This design was run with modified .lib files in place of the original ASAP7 PDK's. Gate delays, capacitances and power were changed (see the excerpt below), so these are not the results of the original ASAP7. The PDK's .lef, .gds and wire RC files are unchanged.

## config.mk

```make
export PLATFORM = asap7
export DESIGN_NAME = pingpong_ctrl
export DESIGN_NICKNAME = d
export VERILOG_FILES = /design/src/rtl/pingpong_ctrl.sv
export SDC_FILE = /design/constraint.sdc
export NUM_CORES = 1
export LEC_CHECK = 0
export BC_NLDM_LIB_FILES = /design/modified/asap7sc7p5t_AO_RVT_FF_nldm_211120.lib /design/modified/asap7sc7p5t_INVBUF_RVT_FF_nldm_220122.lib /design/modified/asap7sc7p5t_OA_RVT_FF_nldm_211120.lib /design/modified/asap7sc7p5t_SIMPLE_RVT_FF_nldm_211120.lib /design/modified/asap7sc7p5t_SEQ_RVT_FF_nldm_220123.lib
export BUFFER_PORTS_ARGS = -buffer_cell BUFx4_ASAP7_75t_R
export CAP_MARGIN = 20
export CELL_PAD_IN_SITES_DETAIL_PLACEMENT = 1
export CELL_PAD_IN_SITES_GLOBAL_PLACEMENT = 1
export CORE_MARGIN = 1.2
export CORE_UTILIZATION = 29
export CORNER = BC
export DETAILED_ROUTE_END_ITERATION = 12
export GPL_ROUTABILITY_DRIVEN = 0
export PLACE_DENSITY_LB_ADDON = 0.3
export SYNTH_ARGS = -nofsm -noshare
export SYNTH_HDL_FRONTEND = slang
export SYNTH_SLANG_ARGS = --single-unit
```

## constraint.sdc

```tcl
# times in ps, capacitances in fF
create_clock -name clk -period 286 [get_ports clk]
set_input_delay 28.6 -clock clk [delete_from_list [all_inputs] [get_ports clk]]
set_output_delay 28.6 -clock clk [all_outputs]
set_load 0.5 [all_outputs]
```

## src/rtl/pingpong_ctrl.sv

```systemverilog
// pingpong_ctrl: double-buffered BRAM controller. A producer fills one bank while
// the consumer drains the other, and ownership swaps when a frame is done.
// Optional feature: define PINGPONG_PERF_CNT_EN to build the swap/stall counters.
module pingpong_ctrl #(
  parameter int unsigned ADDR_W      = 6,
  parameter int unsigned DATA_W      = 8,
  parameter int unsigned ARM_TIMEOUT = 4
) (
  input  logic              clk,
  input  logic              rst,
  input  logic              en,
  output logic              start_write,
  input  logic              busy_write,
  output logic              start_read,
  input  logic              busy_read,
  input  logic [ADDR_W-1:0] wr_addr,
  input  logic [DATA_W-1:0] wr_data,
  input  logic [ADDR_W-1:0] rd_addr,
  output logic [DATA_W-1:0] rd_data,
  output logic              bram0_we,
  output logic [ADDR_W-1:0] bram0_addr,
  output logic [DATA_W-1:0] bram0_din,
  input  logic [DATA_W-1:0] bram0_dout,
  output logic              bram1_we,
  output logic [ADDR_W-1:0] bram1_addr,
  output logic [DATA_W-1:0] bram1_din,
  input  logic [DATA_W-1:0] bram1_dout,
  output logic              wr_bank,
  output logic              rd_bank,
  output logic [1:0]        full,
  output logic              err,
  output logic [15:0]       swap_cnt,
  output logic [15:0]       rd_stall_cnt
);

  localparam int unsigned TO_W = $clog2(ARM_TIMEOUT + 2);

  typedef enum logic [1:0] {W_IDLE, W_ARM, W_BUSY, W_DONE} w_state_t;
  typedef enum logic [1:0] {R_IDLE, R_ARM, R_BUSY, R_DONE} r_state_t;

  w_state_t        w_state;
  r_state_t        r_state;
  logic [TO_W-1:0] w_cnt;
  logic [TO_W-1:0] r_cnt;
  logic            wr_active;
  logic            w_start_ok;
  logic            r_start_ok;
  logic [1:0]      full_set;
  logic [1:0]      full_clr;

  // Start guards and per-bank full flag updates for this cycle
  always_comb begin
    wr_active  = (w_state == W_ARM) || (w_state == W_BUSY);
    w_start_ok = en && !busy_write && !full[wr_bank];
    r_start_ok = en && !busy_read && full[rd_bank] && !(wr_active && (wr_bank == rd_bank));
    full_set   = 2'b00;
    full_clr   = 2'b00;
    if (w_state == W_DONE) full_set[wr_bank] = 1'b1;
    if (r_state == R_DONE) full_clr[rd_bank] = 1'b1;
  end

  // Writer and reader FSMs, bank ownership, full flags and sticky error
  always_ff @(posedge clk) begin
    if (rst) begin
      w_state     <= W_IDLE;
      r_state     <= R_IDLE;
      w_cnt       <= '0;
      r_cnt       <= '0;
      start_write <= 1'b0;
      start_read  <= 1'b0;
      wr_bank     <= 1'b0;
      rd_bank     <= 1'b0;
      full        <= 2'b00;
      err         <= 1'b0;
    end else begin
      start_write <= 1'b0;
      start_read  <= 1'b0;
      full        <= (full | full_set) & ~full_clr;

      case (w_state)
        W_IDLE: if (w_start_ok) begin
          w_state     <= W_ARM;
          start_write <= 1'b1;
          w_cnt       <= '0;
        end
        W_ARM: begin
          if (busy_write) begin
            w_state <= W_BUSY;
          end else if (w_cnt == TO_W'(ARM_TIMEOUT)) begin
            w_state <= W_IDLE;
            err     <= 1'b1;
          end else begin
            w_cnt <= w_cnt + TO_W'(1);
          end
        end
        W_BUSY: if (!busy_write) w_state <= W_DONE;
        W_DONE: begin
          wr_bank <= ~wr_bank;
          w_state <= W_IDLE;
        end
        default: w_state <= W_IDLE;
      endcase

      case (r_state)
        R_IDLE: if (r_start_ok) begin
          r_state    <= R_ARM;
          start_read <= 1'b1;
          r_cnt      <= '0;
        end
        R_ARM: begin
          if (busy_read) begin
            r_state <= R_BUSY;
          end else if (r_cnt == TO_W'(ARM_TIMEOUT)) begin
            r_state <= R_IDLE;
            err     <= 1'b1;
          end else begin
            r_cnt <= r_cnt + TO_W'(1);
          end
        end
        R_BUSY: if (!busy_read) r_state <= R_DONE;
        R_DONE: begin
          rd_bank <= ~rd_bank;
          r_state <= R_IDLE;
        end
        default: r_state <= R_IDLE;
      endcase
    end
  end

  // Bank port steering: writer owns its bank while arming/busy, reader otherwise
  always_comb begin
    bram0_we   = 1'b0;
    bram0_addr = rd_addr;
    bram0_din  = '0;
    bram1_we   = 1'b0;
    bram1_addr = rd_addr;
    bram1_din  = '0;
    if (wr_active && !wr_bank) begin
      bram0_we   = 1'b1;
      bram0_addr = wr_addr;
      bram0_din  = wr_data;
    end
    if (wr_active && wr_bank) begin
      bram1_we   = 1'b1;
      bram1_addr = wr_addr;
      bram1_din  = wr_data;
    end
    rd_data = rd_bank ? bram1_dout : bram0_dout;
  end

`ifdef PINGPONG_PERF_CNT_EN
  localparam int unsigned CNT_W = 16;

  // Saturating frame-swap and reader-starved counters
  always_ff @(posedge clk) begin
    if (rst) begin
      swap_cnt     <= '0;
      rd_stall_cnt <= '0;
    end else begin
      if ((r_state == R_DONE) && (swap_cnt != '1))
        swap_cnt <= swap_cnt + CNT_W'(1);
      if ((r_state == R_IDLE) && en && (full == 2'b00) && (rd_stall_cnt != '1))
        rd_stall_cnt <= rd_stall_cnt + CNT_W'(1);
    end
  end
`else
  assign swap_cnt     = '0;
  assign rd_stall_cnt = '0;
`endif

endmodule

```

## asap7_excerpts/config.mk

```make
# From asap7/config.mk (excerpt)
# The design's config.mk overrides what is set with ?=.
export DONT_USE_CELLS          = *x1p*_ASAP7* *xp*_ASAP7*
export DONT_USE_CELLS          += SDF* ICG*
export PLACE_DENSITY ?= 0.60
export MIN_ROUTING_LAYER       ?= M2
export MIN_CLK_ROUTING_LAYER   ?= M4
export MAX_ROUTING_LAYER       ?= M7
```

## asap7_excerpts/tech.lef

```lef
# From asap7/lef/asap7_tech_1x_201209.lef (excerpt)
LAYER M2
  TYPE ROUTING ;
  DIRECTION HORIZONTAL ;
  WIDTH 0.018 ;
  PITCH 0.045 0.036 ;
END M2
LAYER M3
  TYPE ROUTING ;
  DIRECTION VERTICAL ;
  PITCH 0.036 ;
  WIDTH 0.018 ;
END M3
LAYER M4
  TYPE ROUTING ;
  DIRECTION HORIZONTAL ;
  PITCH 0.048 ;
  WIDTH 0.024 ;
END M4
LAYER M5
  TYPE ROUTING ;
  DIRECTION VERTICAL ;
  PITCH 0.048 ;
  WIDTH 0.024 ;
END M5
LAYER M6
  TYPE ROUTING ;
  DIRECTION HORIZONTAL ;
  PITCH 0.064 ;
  WIDTH 0.032 ;
END M6
LAYER M7
  TYPE ROUTING ;
  DIRECTION VERTICAL ;
  PITCH 0.064 ;
  WIDTH 0.032 ;
  TYPE ROUTING ;
  DIRECTION VERTICAL ;
END M7
# From asap7/lef/asap7sc7p5t_28_R_1x_220121a.lef (excerpt)
SITE asap7sc7p5t
  CLASS CORE ;
  SIZE 0.054 BY 0.270 ;
END asap7sc7p5t
```

## asap7_excerpts/setRC.tcl

```tcl
# From asap7/setRC.tcl (excerpt)
# Resistance in kohm and capacitance in fF, per um of wire. Final timing uses extracted values instead.
set_layer_rc -layer M2 -resistance 4.62311E-02 -capacitance 1.84542E-01
set_layer_rc -layer M3 -resistance 3.63251E-02 -capacitance 1.53955E-01
set_layer_rc -layer M4 -resistance 2.03083E-02 -capacitance 1.89434E-01
set_layer_rc -layer M5 -resistance 1.93005E-02 -capacitance 1.71593E-01
set_layer_rc -layer M6 -resistance 1.18619E-02 -capacitance 1.76146E-01
set_layer_rc -layer M7 -resistance 1.25311E-02 -capacitance 1.47030E-01
set_wire_rc -signal -resistance 3.23151E-02 -capacitance 1.73323E-01
set_wire_rc -clock -resistance 5.13971E-02 -capacitance 1.44549E-01
```

## asap7_excerpts/modified/cells.lib

```liberty
/* modified .lib: these are not the original PDK's values */
/* Excerpt of the modified library that the flow read. Cells: for some kinds of gate, the type with
   the most instances after synthesis (run 1). It also covers part of the worst setup path after
   synthesis (run 1). Delay tables are given for some arcs of that path, cut to the rows and columns
   near its slews and loads. Of an arc's conditions, only those that set its delay on the path are
   kept. Further tables are examples, with their first few index points only. Units and nominal
   conditions, the same in each file, are given once. Everything else is left out. */
/* /design/modified/asap7sc7p5t_AO_RVT_FF_nldm_211120.lib (modified) */
library (asap7sc7p5t_AO_RVT_FF_nldm_211120) {
  delay_model : table_lookup;
  capacitive_load_unit (1,ff);
  leakage_power_unit : "1pW";
  time_unit : "1ps";
  voltage_unit : "1V";
  nom_voltage : 0.77;
  lu_table_template (delay_template_7x7_x1) {
    variable_1 : input_net_transition;
    variable_2 : total_output_net_capacitance;
  }
  cell (AO21x1_ASAP7_75t_R) {
    area : 0.08748;
    leakage_power () {
      value : 160.75;
    }
    pin (Y) {
      direction : output;
      function : "(A1 * A2) + (B)";
      timing () {
        related_pin : "B";
        timing_sense : positive_unate;
        timing_type : combinational;
        when : "(!A1 * A2)";
        cell_rise (delay_template_7x7_x1) {
          index_1 ("5, 10, 20");
          index_2 ("0.72, 1.44, 2.88");
          values ( \
            "11.2739, 13.6007, 17.8712", \
            "12.8967, 15.1929, 19.4768", \
            "15.2091, 17.5528, 21.8795" \
          );
        }
      }
    }
    pin (A1) {
      direction : input;
      capacitance : 0.74401;
      rise_capacitance : 0.74401;
      fall_capacitance : 0.733916;
    }
    pin (A2) {
      direction : input;
      capacitance : 0.761008;
      rise_capacitance : 0.761008;
      fall_capacitance : 0.760801;
    }
    pin (B) {
      direction : input;
      capacitance : 0.761356;
      rise_capacitance : 0.752182;
      fall_capacitance : 0.761356;
    }
  }
}
/* /design/modified/asap7sc7p5t_INVBUF_RVT_FF_nldm_220122.lib (modified) */
library (asap7sc7p5t_INVBUF_RVT_FF_nldm_211120) {
  lu_table_template (delay_template_7x7_x1) {
    variable_1 : input_net_transition;
    variable_2 : total_output_net_capacitance;
  }
  power_lut_template (power_template_7x7_x1) {
    variable_1 : input_transition_time;
    variable_2 : total_output_net_capacitance;
  }
  cell (BUFx2_ASAP7_75t_R) {
    area : 0.0729;
    leakage_power () {
      value : 113.072;
    }
    pin (Y) {
      direction : output;
      function : "A";
      timing () {
        related_pin : "A";
        timing_sense : positive_unate;
        timing_type : combinational;
        cell_rise (delay_template_7x7_x1) {
          index_1 ("5, 10, 20");
          index_2 ("1.44, 2.88, 5.76");
          values ( \
            "12.448, 14.6914, 18.6695", \
            "13.9437, 16.1814, 20.1619", \
            "16.5945, 18.8182, 22.7886" \
          );
        }
      }
      internal_power () {
        related_pin : "A";
        rise_power (power_template_7x7_x1) {
          index_1 ("5, 10");
          index_2 ("1.44, 2.88, 5.76");
          values ( \
            "0.308671, 0.322757, 0.337708", \
            "0.299431, 0.311697, 0.32593" \
          );
        }
      }
    }
    pin (A) {
      direction : input;
      capacitance : 0.577042;
      rise_capacitance : 0.577042;
      fall_capacitance : 0.576706;
    }
  }
  cell (INVx1_ASAP7_75t_R) {
    area : 0.04374;
    leakage_power () {
      value : 57.7307;
    }
    pin (Y) {
      direction : output;
      function : "!A";
      timing () {
        related_pin : "A";
        timing_sense : negative_unate;
        timing_type : combinational;
        cell_rise (delay_template_7x7_x1) {
          index_1 ("5, 10, 20");
          index_2 ("0.72, 1.44, 2.88");
          values ( \
            "6.17767, 8.52665, 13.1263", \
            "7.93568, 10.5269, 15.1058", \
            "10.4236, 13.8655, 19.2892" \
          );
        }
      }
    }
    pin (A) {
      direction : input;
      capacitance : 0.704227;
      rise_capacitance : 0.704188;
      fall_capacitance : 0.704227;
    }
  }
}
/* /design/modified/asap7sc7p5t_OA_RVT_FF_nldm_211120.lib (modified) */
library (asap7sc7p5t_OA_RVT_FF_nldm_211120) {
  lu_table_template (delay_template_7x7_x1) {
    variable_1 : input_net_transition;
    variable_2 : total_output_net_capacitance;
  }
  cell (OA211x2_ASAP7_75t_R) {
    area : 0.11664;
    leakage_power () {
      value : 212.049;
    }
    pin (Y) {
      direction : output;
      function : "(A1 * B * C) + (A2 * B * C)";
      timing () {
        related_pin : "A1";
        timing_sense : positive_unate;
        timing_type : combinational;
        cell_rise (delay_template_7x7_x1) {
          index_1 ("5, 10");
          index_2 ("1.44, 2.88, 5.76");
          values ( \
            "30.7808, 35.3672, 42.9421", \
            "33.0381, 37.4723, 45.0837" \
          );
        }
      }
    }
    pin (A1) {
      direction : input;
      capacitance : 0.681869;
      rise_capacitance : 0.676165;
      fall_capacitance : 0.681869;
    }
    pin (A2) {
      direction : input;
      capacitance : 0.718728;
      rise_capacitance : 0.718284;
      fall_capacitance : 0.718728;
    }
    pin (B) {
      direction : input;
      capacitance : 0.550641;
      rise_capacitance : 0.550641;
      fall_capacitance : 0.542167;
    }
    pin (C) {
      direction : input;
      capacitance : 0.563549;
      rise_capacitance : 0.563549;
      fall_capacitance : 0.553319;
    }
  }
}
/* /design/modified/asap7sc7p5t_SIMPLE_RVT_FF_nldm_211120.lib (modified) */
library (asap7sc7p5t_SIMPLE_RVT_FF_nldm_250407) {
  lu_table_template (delay_template_7x7) {
    variable_1 : input_net_transition;
    variable_2 : total_output_net_capacitance;
  }
  power_lut_template (power_template_7x7) {
    variable_1 : input_transition_time;
    variable_2 : total_output_net_capacitance;
  }
  cell (AND3x1_ASAP7_75t_R) {
    area : 0.08748;
    cell_leakage_power : 92.2097;
    leakage_power () {
      value : 92.2097;
    }
    pin (Y) {
      direction : output;
      function : "(A * B * C)";
      internal_power () {
        related_pin : "C";
        rise_power (power_template_7x7) {
          index_1 ("5, 10, 20");
          index_2 ("0.72, 1.44, 2.88");
          values ( \
            "0.46352, 0.476108, 0.491297", \
            "0.449852, 0.462304, 0.477541", \
            "0.437171, 0.445317, 0.45889" \
          );
        }
      }
    }
    pin (A) {
      direction : input;
      capacitance : 0.77092;
      rise_capacitance : 0.769858;
      fall_capacitance : 0.77092;
    }
    pin (B) {
      direction : input;
      capacitance : 0.722687;
      rise_capacitance : 0.722687;
      fall_capacitance : 0.709506;
    }
    pin (C) {
      direction : input;
      capacitance : 0.761592;
      rise_capacitance : 0.761592;
      fall_capacitance : 0.747504;
    }
  }
  cell (AND4x2_ASAP7_75t_R) {
    area : 0.11664;
    pin (Y) {
      direction : output;
      function : "(A * B * C * D)";
      timing () {
        related_pin : "D";
        timing_sense : positive_unate;
        timing_type : combinational;
        cell_rise (delay_template_7x7) {
          index_1 ("10, 20");
          index_2 ("2.88, 5.76");
          values ( \
            "38.641, 45.4574", \
            "39.977, 46.7909" \
          );
        }
      }
    }
    pin (A) {
      direction : input;
      capacitance : 0.775081;
      rise_capacitance : 0.773806;
      fall_capacitance : 0.775081;
    }
    pin (B) {
      direction : input;
      capacitance : 0.724098;
      rise_capacitance : 0.724098;
      fall_capacitance : 0.711205;
    }
    pin (C) {
      direction : input;
      capacitance : 0.721413;
      rise_capacitance : 0.721413;
      fall_capacitance : 0.708103;
    }
    pin (D) {
      direction : input;
      capacitance : 0.742336;
      rise_capacitance : 0.742336;
      fall_capacitance : 0.727908;
    }
  }
  cell (AND5x1_ASAP7_75t_R) {
    area : 0.11664;
    pin (Y) {
      direction : output;
      function : "(A * B * C * D * E)";
      timing () {
        related_pin : "D";
        timing_sense : positive_unate;
        timing_type : combinational;
        cell_rise (delay_template_7x7) {
          index_1 ("10, 20, 40");
          index_2 ("5.76, 11.52");
          values ( \
            "55.9139, 76.3082", \
            "57.6086, 77.977", \
            "60.3213, 80.7588" \
          );
        }
      }
    }
    pin (A) {
      direction : input;
      capacitance : 0.667622;
      rise_capacitance : 0.665419;
      fall_capacitance : 0.667622;
    }
    pin (B) {
      direction : input;
      capacitance : 0.614826;
      rise_capacitance : 0.614826;
      fall_capacitance : 0.602871;
    }
    pin (C) {
      direction : input;
      capacitance : 0.613159;
      rise_capacitance : 0.613159;
      fall_capacitance : 0.600139;
    }
    pin (D) {
      direction : input;
      capacitance : 0.612779;
      rise_capacitance : 0.612779;
      fall_capacitance : 0.599045;
    }
    pin (E) {
      direction : input;
      capacitance : 0.661278;
      rise_capacitance : 0.661278;
      fall_capacitance : 0.646518;
    }
  }
  cell (NAND2x1_ASAP7_75t_R) {
    area : 0.08748;
    cell_leakage_power : 65.7205;
    leakage_power () {
      value : 65.7205;
    }
    pin (Y) {
      direction : output;
      function : "(!A) + (!B)";
      timing () {
        related_pin : "A";
        timing_sense : negative_unate;
        timing_type : combinational;
        cell_rise (delay_template_7x7) {
          index_1 ("40, 80");
          index_2 ("0.72, 1.44, 2.88");
          values ( \
            "26.2231, 31.1204, 39.5587", \
            "35.9771, 42.4008, 53.5148" \
          );
        }
      }
    }
    pin (A) {
      direction : input;
      capacitance : 0.971082;
      rise_capacitance : 0.971082;
      fall_capacitance : 0.940779;
    }
    pin (B) {
      direction : input;
      capacitance : 0.972495;
      rise_capacitance : 0.971046;
      fall_capacitance : 0.972495;
    }
  }
  cell (NOR2x1_ASAP7_75t_R) {
    area : 0.08748;
    cell_leakage_power : 50.4602;
    leakage_power () {
      value : 50.4602;
    }
    pin (Y) {
      direction : output;
      function : "(!A * !B)";
      timing () {
        related_pin : "A";
        timing_sense : negative_unate;
        timing_type : combinational;
        cell_rise (delay_template_7x7) {
          index_1 ("5, 10");
          index_2 ("0.72, 1.44, 2.88");
          values ( \
            "10.3653, 13.2512, 18.8955", \
            "12.2271, 15.2051, 20.8777" \
          );
        }
      }
    }
    pin (A) {
      direction : input;
      capacitance : 1.07855;
      rise_capacitance : 1.04222;
      fall_capacitance : 1.07855;
    }
    pin (B) {
      direction : input;
      capacitance : 1.09315;
      rise_capacitance : 1.09315;
      fall_capacitance : 1.09121;
    }
  }
  cell (OR2x2_ASAP7_75t_R) {
    area : 0.08748;
    pin (Y) {
      direction : output;
      function : "(A) + (B)";
      timing () {
        related_pin : "B";
        timing_sense : positive_unate;
        timing_type : combinational;
        cell_rise (delay_template_7x7) {
          index_1 ("20, 40");
          index_2 ("1.44, 2.88");
          values ( \
            "26.3726, 29.8401", \
            "32.0911, 35.6522" \
          );
        }
      }
    }
    pin (A) {
      direction : input;
      capacitance : 0.608566;
      rise_capacitance : 0.595202;
      fall_capacitance : 0.608566;
    }
    pin (B) {
      direction : input;
      capacitance : 0.606365;
      rise_capacitance : 0.606365;
      fall_capacitance : 0.605759;
    }
  }
  cell (OR3x1_ASAP7_75t_R) {
    area : 0.08748;
    cell_leakage_power : 122.315;
    leakage_power () {
      value : 122.315;
    }
    pin (Y) {
      direction : output;
      function : "(A) + (B) + (C)";
    }
    pin (A) {
      direction : input;
      capacitance : 0.692917;
      rise_capacitance : 0.692917;
      fall_capacitance : 0.691615;
    }
    pin (B) {
      direction : input;
      capacitance : 0.649978;
      rise_capacitance : 0.637548;
      fall_capacitance : 0.649978;
    }
    pin (C) {
      direction : input;
      capacitance : 0.685044;
      rise_capacitance : 0.671153;
      fall_capacitance : 0.685044;
    }
  }
  cell (TIELOx1_ASAP7_75t_R) {
    area : 0.04374;
    cell_leakage_power : 1.9185;
    leakage_power () {
      value : 1.9185;
    }
    pin (L) {
      direction : output;
      function : "0";
    }
  }
  cell (XNOR2x2_ASAP7_75t_R) {
    area : 0.16038;
    cell_leakage_power : 166.714;
    leakage_power () {
      value : 166.714;
    }
    pin (Y) {
      direction : output;
      function : "(A * B) + (!A * !B)";
      timing () {
        related_pin : "A";
        timing_sense : non_unate;
        timing_type : combinational;
        cell_rise (delay_template_7x7) {
          index_1 ("5, 10");
          index_2 ("1.44, 2.88, 5.76");
          values ( \
            "19.0765, 21.1625, 24.9076", \
            "20.1394, 22.2304, 25.9718" \
          );
        }
      }
    }
    pin (A) {
      direction : input;
      capacitance : 1.03895;
      rise_capacitance : 1.0328;
      fall_capacitance : 1.03895;
    }
    pin (B) {
      direction : input;
      capacitance : 0.973766;
      rise_capacitance : 0.973766;
      fall_capacitance : 0.881488;
    }
  }
}
/* /design/modified/asap7sc7p5t_SEQ_RVT_FF_nldm_220123.lib (modified) */
library (asap7sc7p5t_SEQ_RVT_FF_nldm_220123) {
  lu_table_template (delay_template_7x7) {
    variable_1 : input_net_transition;
    variable_2 : total_output_net_capacitance;
  }
  power_lut_template (passive_power_template_7x1) {
    variable_1 : input_transition_time;
  }
  cell (DFFHQNx1_ASAP7_75t_R) {
    area : 0.2916;
    leakage_power () {
      value : 257.694;
    }
    pin (QN) {
      direction : output;
      function : "IQN";
      timing () {
        related_pin : "CLK";
        timing_sense : non_unate;
        timing_type : rising_edge;
        cell_fall (delay_template_7x7) {
          index_1 ("5, 10, 20");
          index_2 ("2.88, 5.76, 11.52");
          values ( \
            "60.27, 73.117, 94.5445", \
            "62.4877, 75.3333, 96.7395", \
            "66.4171, 79.2669, 100.717" \
          );
        }
      }
    }
    pin (CLK) {
      direction : input;
      capacitance : 0.50113;
      rise_capacitance : 0.496751;
      fall_capacitance : 0.50113;
      internal_power () {
        when : "(!D * !QN)";
        fall_power (passive_power_template_7x1) {
          index_1 ("5, 10");
          values ( \
            "0.671543, 0.666122" \
          );
        }
      }
    }
    pin (D) {
      direction : input;
      capacitance : 0.596496;
      rise_capacitance : 0.596496;
      fall_capacitance : 0.594486;
    }
    ff (IQN,IQNN) {
      clocked_on : "CLK";
      next_state : "!D";
    }
  }
}
```

Results with the modified .lib:
The excerpt's cells in the synthesized netlist (run 1)
{ "synth_cell_usage": {"columns": ["cell_type", "n", "area_um2"], "rows": [
  ["BUFx2", 41, 2.989],
  ["AND3x1", 37, 3.237],
  ["AO21x1", 28, 2.449],
  ["INVx1", 22, 0.962],
  ["DFFHQNx1", 17, 4.957],
  ["NAND2x1", 7, 0.612],
  ["OR3x1", 6, 0.525],
  ["NOR2x1", 4, 0.350],
  ["OA211x2", 3, 0.350],
  ["AND5x1", 2, 0.233],
  ["OR2x2", 2, 0.175],
  ["XNOR2x2", 1, 0.160],
  ["AND4x2", 1, 0.117],
  ["TIELOx1", 1, 0.044],
  ["types not in the excerpt (16)", 35, 3.718],
  ["total", 207, 20.879]
]} }

Worst setup path after synthesis (run 1), arc by arc
No wires, ideal clock.
{ "synth_path_start": {"path_type": "flip-flop to flip-flop", "launch_clock_arrival_ps": 0.0} }
{ "synth_arcs": {"columns": ["cell_type", "arc", "edge_in_out", "input_transition_ps", "fanout", "output_load_fF", "arc_delay_ps", "t_out_ps"], "rows": [
  ["DFFHQNx1", "CLK to QN", "rise to fall", 0.0, 5, 3.88, 62.5, 62.5],
  ["NAND2x1", "A to Y", "fall to rise", 42.6, 2, 1.26, 30.6, 93.1],
  ["OR2x2", "B to Y", "rise to rise", 33.1, 1, 0.74, 28.4, 121.5],
  ["AND4x2", "D to Y", "rise to rise", 10.2, 7, 5.74, 45.4, 167.0],
  ["AND5x1", "D to Y", "rise to rise", 32.6, 1, 0.75, 41.6, 208.5],
  ["AO21x1", "B to Y", "rise to rise", 16.6, 1, 0.60, 14.0, 222.6]
]} }
{ "synth_path_end": {"arrival_ps": 222.6, "required_time_ps": 263.9, "slack_ps": 41.4} }

Results with the modified .lib:
==> qor.csv, run 1 <==
metric,value,unit
Mapped Cells,207,
Vias,2048,
Finished Layout Cells,355,
multi-input logic area,11.7,µm²
PortBufs,85,
share of the synthesized area in the top cell type,23.7,%
PnR worst setup slack,-0.0274,ps
Filler Cells Inserted,515,
fin crit share,100,%
drt initial violations,42,
H-tree levels,1,
R2R Path Start,r_cnt[0],
Routed Wire Length,628,µm
die area,118,µm²
largest family of logic cells by synthesized area,simple AND/OR/NAND/NOR gates,
Routed Antenna Nets,0,
adder-cell share of the synthesized area,0,%
Sink Count,17,
Synth Cell Area,20.9,µm²
Worst Hold Class,input pin to flip-flop,
grt ovf,0,
placed cell areas,30.5,µm²
"Reg clk slew, reported paths",23,ps
DRT Pass-1 Iters,2,
CP endpoint kind,output port,
final setup violating endpoints,1,
DP Worst Slack,33.7,ps
Post-Layout Inst Area,30.7,µm²
Mapped Avg Cell Area,0.101,µm²
DRC errors left,0,
Slew @ Worst Pin,72.5,ps
worst r2r path cells,5,
Hold Path Sink,r_cnt[0],
Max transition margin,77.3,%
CP Cell Sequence,XOR2x2 -> BUFx3 -> NAND2x1 -> AO21x1 -> BUFx4,
hold_sp,rst,
I/O pin cnt,118,
slowest CP cell,DFFHQNx1,
"area fraction in and, or, nand and nor cells after synthesis",34.6,%
status,"finished, violations left",
GRT Util Overall,6.18,%
endpoints failing hold,0,
reg2reg setup slack,39,ps
first-pass GRT wire length,984,µm
vias in the first global route,1988,
Placed Cells incl. Taps,351,
"critical path fanouts, max",20,
Layout area overhead,47.2,%
minimum clock period,286,ps
crit-path leading delay family,flip-flops,
CP Launch Type,flip-flop,
CTS Buffer Depth,2,
"Distinct cells, synth",30,
compound-gate portion of the synthesized area,20.0,%
Starting Density,30.6,%
Hold Buf Count CTS,0,
largest net degree at the start of global routing,21,
worst endpoint data arrival time,257,ps
fmax,3500,MHz
"Clk Latency, worst-skew pair",32,ps
Post-CTS Setup Bufs,0,
Synth Register Bits,17,
worst hold margin,5.82,ps
DP HPWL,531,µm
vias per cell,5.77,
Clock Root Buffer,BUFx2,
antenna cell count,0,
Slowest Stage Delay on Critical Path,63,ps
CP Depth,5,
Tot Pwr,0.000235,W
Pwr Density,7660,nW/µm²
Max-cap violations,0,
Synth area leader,DFFHQNx1,
sequential cell area fraction in the yosys report,23.7,%
Row Count,30,
CTS buffer count,3,
Clock Skew,2.53,ps
RSZ-0062 raised after global routing,yes,
nets,337,
Ys Warns,1,
CTS tree,done,
critical path class,flip-flop to output port,
xor/xnor cell area share of the yosys netlist,1.54,%
RR Endpoint,r_cnt[2],
failing checks,negative setup slack,
"Slew Viols, Final",0,
share of cells above drive strength 1,42.4,%
Worst Path Required,257,ps
PostCTS Resize Cnt,0,
DR WL/cell,1.77,µm
Synth area leaders,"DFFHQNx1 24%, AND3x1 16%, BUFx2 14%, AO21x1 12%, AND2x2 5.4%",
maximum vdd drop,2.26,mV
hold path depth,2,
Lkg Pwr,30.2,nW
FF+latch area,4.96,µm²
Die Wd,10.9,µm
WP buf/inv,2,
core region area,68.2,µm²
die height,10.9,µm
stage by stage:
stage	util (%)	setup TNS (ps)
floorplan	-	0
global placement	44.6	0
detailed placement	44.6	0
CTS	45.0	-2.45
global route	45.0	-128
finish	45.0	-0.0274
cells by family after synthesis:
logic type | after synthesis
other | 1
DFF | 17
buffers and inverters | 66
and+or+nand+nor | 79
AOI/OAI and AO/OA | 42
xor gates and xnor gates | 2
timing repair:
| item | CTS | global route |
|---|---|---|
| cloned | 0 | 0 |
| pin swaps | 0 | 0 |
| endpoints found under the setup margin | 7 | 14 |
worst max-delay path by stage:
stage,startpoint,to,slack [ps]
after global placement,r_cnt[0],r_cnt[2],38
after CTS,w_state[1],bram1_addr[5],-0.6
after floorplan,r_cnt[0],r_cnt[2],41
final,w_state[1],bram0_addr[0],-0.03
after global routing,w_state[1],bram1_addr[5],-11
after detailed placement,r_cnt[0],r_cnt[2],34
power breakdown:
part	total [W]	switching, W	internal, W
clock network	0.0000510	0.0000303	0.0000207
logic	0.0000998	0.0000317	0.0000681
registers	0.0000845	0.000000995	0.0000835
final cells by class:
cell class | instances | share of cell area [%]
repair buffers | 95 | 31.1
flip-flops and latches | 17 | 16.1
multi-input cells | 123 | 38.1
tie cells | 32 | 4.55
clock inverters | 1 | 0.190
well taps | 60 | 5.69
clock buffers | 3 | 0.712
inverters | 24 | 3.51
registers in the layout, indices dropped and copies added, names as in the netlist:
name         flops
err              1
full             2
r_cnt            3
r_state          2
rd_bank          1
start_read       1
start_write      1
w_cnt            3
w_state          2
wr_bank          1
cells in the final DEF, fill, tap and decap left out:
master and instances:
INVx1 22, AND4x1 1, OR2x2 2, NOR2x1 4
NOR3x1 1, DFFHQNx1 17, AOI22x1 1, OR3x1 6
INVx2 3, OR5x1 1, OA21x2 3, AND2x2 13
TIELOx1 32, AND3x1 37, NAND3x1 1, AO221x1 1
AOI21x1 3, AO22x1 1, BUFx4 85, OA211x2 3
XNOR2x2 1, AOI211x1 1, OR4x1 3, BUFx3 10
BUFx2 3, XOR2x2 1, AO21x1 28, AND4x2 1
AND5x1 2, NAND2x1 7, OAI21x1 1
synthesized netlist by cell type:
cell,number
OA211x2,3
AO21x1,28
XOR2x2,1
OR4x1,3
BUFx2,41
NAND2x1,7
INVx2,2
INVx1,22
AOI211x1,1
AND3x1,37
AND2x2,13
OA21x2,3
AND4x1,1
AOI21x1,3
BUFx3,1
NAND3x1,1
NOR2x1,4
AO22x1,1
TIELOx1,1
OAI21x1,1
XNOR2x2,1
AO221x1,1
AOI22x1,1
NOR3x1,1
OR3x1,6
OR5x1,1
AND4x2,1
AND5x1,2
DFFHQNx1,17
OR2x2,2
metal layers:
metal / GRT usage [%] / up-vias / wire, µm
M4: 2.33 / 56 / 60
M5: 2.51 / 0 / 40
M6: 0 / 0 / 0
M7: 0 / - / 0
M2: 14.4 / 1037 / 267
M1: - / 811 / -
M3: 11.0 / 144 / 260
No activity file was read; power rests on OpenSTA's default activity.
==> run 2, diff against run 1 <==
--- a/config.mk
+++ b/config.mk
@@ -6,14 +6,14 @@
 export NUM_CORES = 1
 export LEC_CHECK = 0
 export BC_NLDM_LIB_FILES = /design/modified/asap7sc7p5t_AO_RVT_FF_nldm_211120.lib /design/modified/asap7sc7p5t_INVBUF_RVT_FF_nldm_220122.lib /design/modified/asap7sc7p5t_OA_RVT_FF_nldm_211120.lib /design/modified/asap7sc7p5t_SIMPLE_RVT_FF_nldm_211120.lib /design/modified/asap7sc7p5t_SEQ_RVT_FF_nldm_220123.lib
-export BUFFER_PORTS_ARGS = -buffer_cell BUFx4_ASAP7_75t_R
 export CAP_MARGIN = 20
 export CELL_PAD_IN_SITES_DETAIL_PLACEMENT = 1
 export CELL_PAD_IN_SITES_GLOBAL_PLACEMENT = 1
 export CORE_MARGIN = 1.2
-export CORE_UTILIZATION = 29
+export CORE_UTILIZATION = 43
 export CORNER = BC
 export DETAILED_ROUTE_END_ITERATION = 12
+export DONT_BUFFER_PORTS = 1
 export GPL_ROUTABILITY_DRIVEN = 0
 export PLACE_DENSITY_LB_ADDON = 0.3
 export SYNTH_ARGS = -nofsm -noshare
Results with the modified .lib:
==> run 2 against run 1 <==
The flow still finishes with violations (negative setup slack). Cell count is 27% lower. Setup slack lost 5.2 ps. Clock skew decreased by 0.64 ps. Hold slack got worse by 3.2 ps. Core utilization rose by 1.2 points.
==> qor.csv, run 2 (synthesis gave the netlist of run 1 again) <==
metric,value,unit,change
CP endpoint kind,output port,,unchanged
fmax,3430,MHz,was 3500 MHz
PortBufs,0,,was 85
Starting Density,44.8,%,was 30.6%
Sw Ratio,28.4,%,was 26.8%
endpoints failing hold,0,,unchanged
sequential share of power,46.3,%,was 35.9%
worst endpoint data arrival time,263,ps,was 257 ps
CTS Buffer Depth,2,,unchanged
Routed Antenna Nets,0,,unchanged
minimum clock period,291,ps,was 286 ps
nets,250,,was 337
Sink Count,17,,unchanged
Worst Path Required,257,ps,about the same
fin crit share,102,%,was 100%
first-pass GRT wire length,836,µm,was 984 µm
final setup violating endpoints,12,,was 1
share of cells above drive strength 1,18.3,%,was 42.4%
"Slew Viols, Final",0,,unchanged
grt ovf,0,,unchanged
clock share of power,29.3,%,was 21.7%
status,"finished, violations left",,unchanged
Clock Skew,1.89,ps,was 2.53 ps
Gate power share,24.4,%,was 42.4%
reg2reg setup slack,35,ps,was 39 ps
DRT Pass-1 Iters,3,,was 2
RR Endpoint,r_cnt[1],,was r_cnt[2]
P_sw,0.0000518,W,was 0.0000630 W
Worst Hold Class,input pin to flip-flop,,unchanged
Largest regs,"r_cnt: 3 flops, w_cnt: 3 flops",,unchanged
Die Wd,9.37,µm,was 10.9 µm
PostCTS Resize Cnt,0,,unchanged
Lkg Pwr,20.6,nW,was 30.2 nW
worst r2r path cells,5,,unchanged
Fin Setup TNS,-53.5,ps,was -0.0274 ps
DRC errors left,0,,unchanged
crit path from,w_state[1],,unchanged
failing checks,negative setup slack,,unchanged
DP HPWL,464,µm,was 531 µm
Cell Int Power,0.000131,W,was 0.000172 W
Vias,1685,,was 2048
Pwr Density,8460,nW/µm²,was 7660 nW/µm²
I/O pin cnt,118,,unchanged
Max-cap violations,0,,unchanged
PnR worst setup slack,-5.27,ps,was -0.0274 ps
die area,87.8,µm²,was 118 µm²
GRT Util Overall,7.41,%,was 6.18%
maximum vdd drop,1.48,mV,was 2.26 mV
"Clk Latency, worst-skew pair",31,ps,was 32 ps
die height,9.37,µm,was 10.9 µm
Routed Wire Length,554,µm,was 628 µm
core region area,46.7,µm²,was 68.2 µm²
H-tree levels,1,,unchanged
RSZ-0062 raised after global routing,yes,,unchanged
Row Count,25,,was 30
DR WL/cell,2.15,µm,was 1.77 µm
CP Launch Type,flip-flop,,unchanged
R2R Path Start,rd_bank,,was r_cnt[0]
drt initial violations,74,,was 42
Worst setup endpoint,bram0_addr[1],,was bram0_addr[0]
CTS buffer count,3,,unchanged
"critical path fanouts, max",31,,was 20
DP Worst Slack,32.2,ps,was 33.7 ps
Post-CTS Setup Bufs,0,,unchanged
vias per cell,6.53,,was 5.77
Max transition margin,75.1,%,was 77.3%
critical path class,flip-flop to output port,,unchanged
Clock Root Buffer,BUFx2,,unchanged
"commonest non-fill, non-tap cell in the layout",AND3x1,,was BUFx4
worst hold margin,2.66,ps,was 5.82 ps
"Reg clk slew, reported paths",21,ps,was 23 ps
Layout area overhead,3.42,%,was 47.2%
Slew @ Worst Pin,79.6,ps,was 72.5 ps
antenna cell count,0,,unchanged
largest net degree at the start of global routing,32,,was 21
CTS tree,done,,unchanged
Tot Pwr,0.000183,W,was 0.000235 W
vias in the first global route,1681,,was 1988
most frequent cells in the layout,"37 x AND3x1, 32 x TIELOx1, 28 x AO21x1, 22 x INVx1, 17 x DFFHQNx1",,"was 85 x BUFx4, 37 x AND3x1, 32 x TIELOx1, 28 x AO21x1, 22 x INVx1"
==> run 2: cell type report <==
cell class                      instances  area, µm²
Clock buffer                            4      0.292
Multi-Input combinational cell        123       11.7
Tie cell                               32       1.40
Sequential cell                        17       4.96
Timing Repair Buffer                    8      0.685
Fill cell                             364       25.1
Inverter                               24       1.08
Tap cell                               50       1.46
==> run 2: worst min path at each step <==
stage / from / slack [ps] / depth (start not counted) / end
after global placement: rst / 21 / 1 / r_cnt[0]
final: rst / 3 / 2 / r_cnt[2]
after global routing: rst / 2 / 2 / r_cnt[2]
after floorplan: rst / 42 / 2 / r_cnt[0]
after CTS: rst / 2 / 2 / r_cnt[2]
after detailed placement: rst / 21 / 1 / r_cnt[0]
==> run 2: power by group through the flow <==
stage / Sequential (W) / Clock [W] / Combinational (W)
2_1_floorplan: 0.0000885 / 0 / 0.0000529
3_3_place_gp: 0.0000880 / 0 / 0.0000425
3_5_place_dp: 0.0000881 / 0 / 0.0000432
4_1_cts: 0.0000847 / 0.0000548 / 0.0000444
5_1_grt: 0.0000847 / 0.0000573 / 0.0000473
6_report: 0.0000847 / 0.0000535 / 0.0000446
==> run 2: through the flow <==
stage / instances / utilization, % / instance area (µm²)
final: 258 / 46.3 / 21.6
after global routing: 258 / 46.3 / 21.6
after floorplan: 238 / - / 22.2
after global placement: 253 / 45.5 / 21.2
after detailed placement: 253 / 45.5 / 21.2
after CTS: 258 / 46.3 / 21.6
==> run 2: metal layers <==
| layer | up-vias | share of wire [%] | wire length [µm] | global-route usage [%] |
|---|---|---|---|---|
| M4 | 66 | 13 | 72 | 3.96 |
| M5 | 0 | 9.4 | 52 | 4.22 |
| M7 | - | 0 | 0 | 0 |
| M6 | 0 | 0 | 0 | 0 |
| M1 | 637 | - | - | - |
| M2 | 820 | 32 | 178 | 13.9 |
| M3 | 162 | 45 | 250 | 14.3 |
==> run 2: worst max-delay path, stage by stage (launching register included) <==
cell and delay [ps]:
DFFHQNx1 79, XOR2x2 34, BUFx3 30, NAND2x1 49
AO21x1 28
==> run 2: what timing repair did <==
| action | 4_1_cts | 5_1_grt |
|---|---|---|
| hold buffers | 1 | 0 |
| endpoints found under the setup margin | 0 | 14 |
| hold endpoints to repair | 5 | 0 |
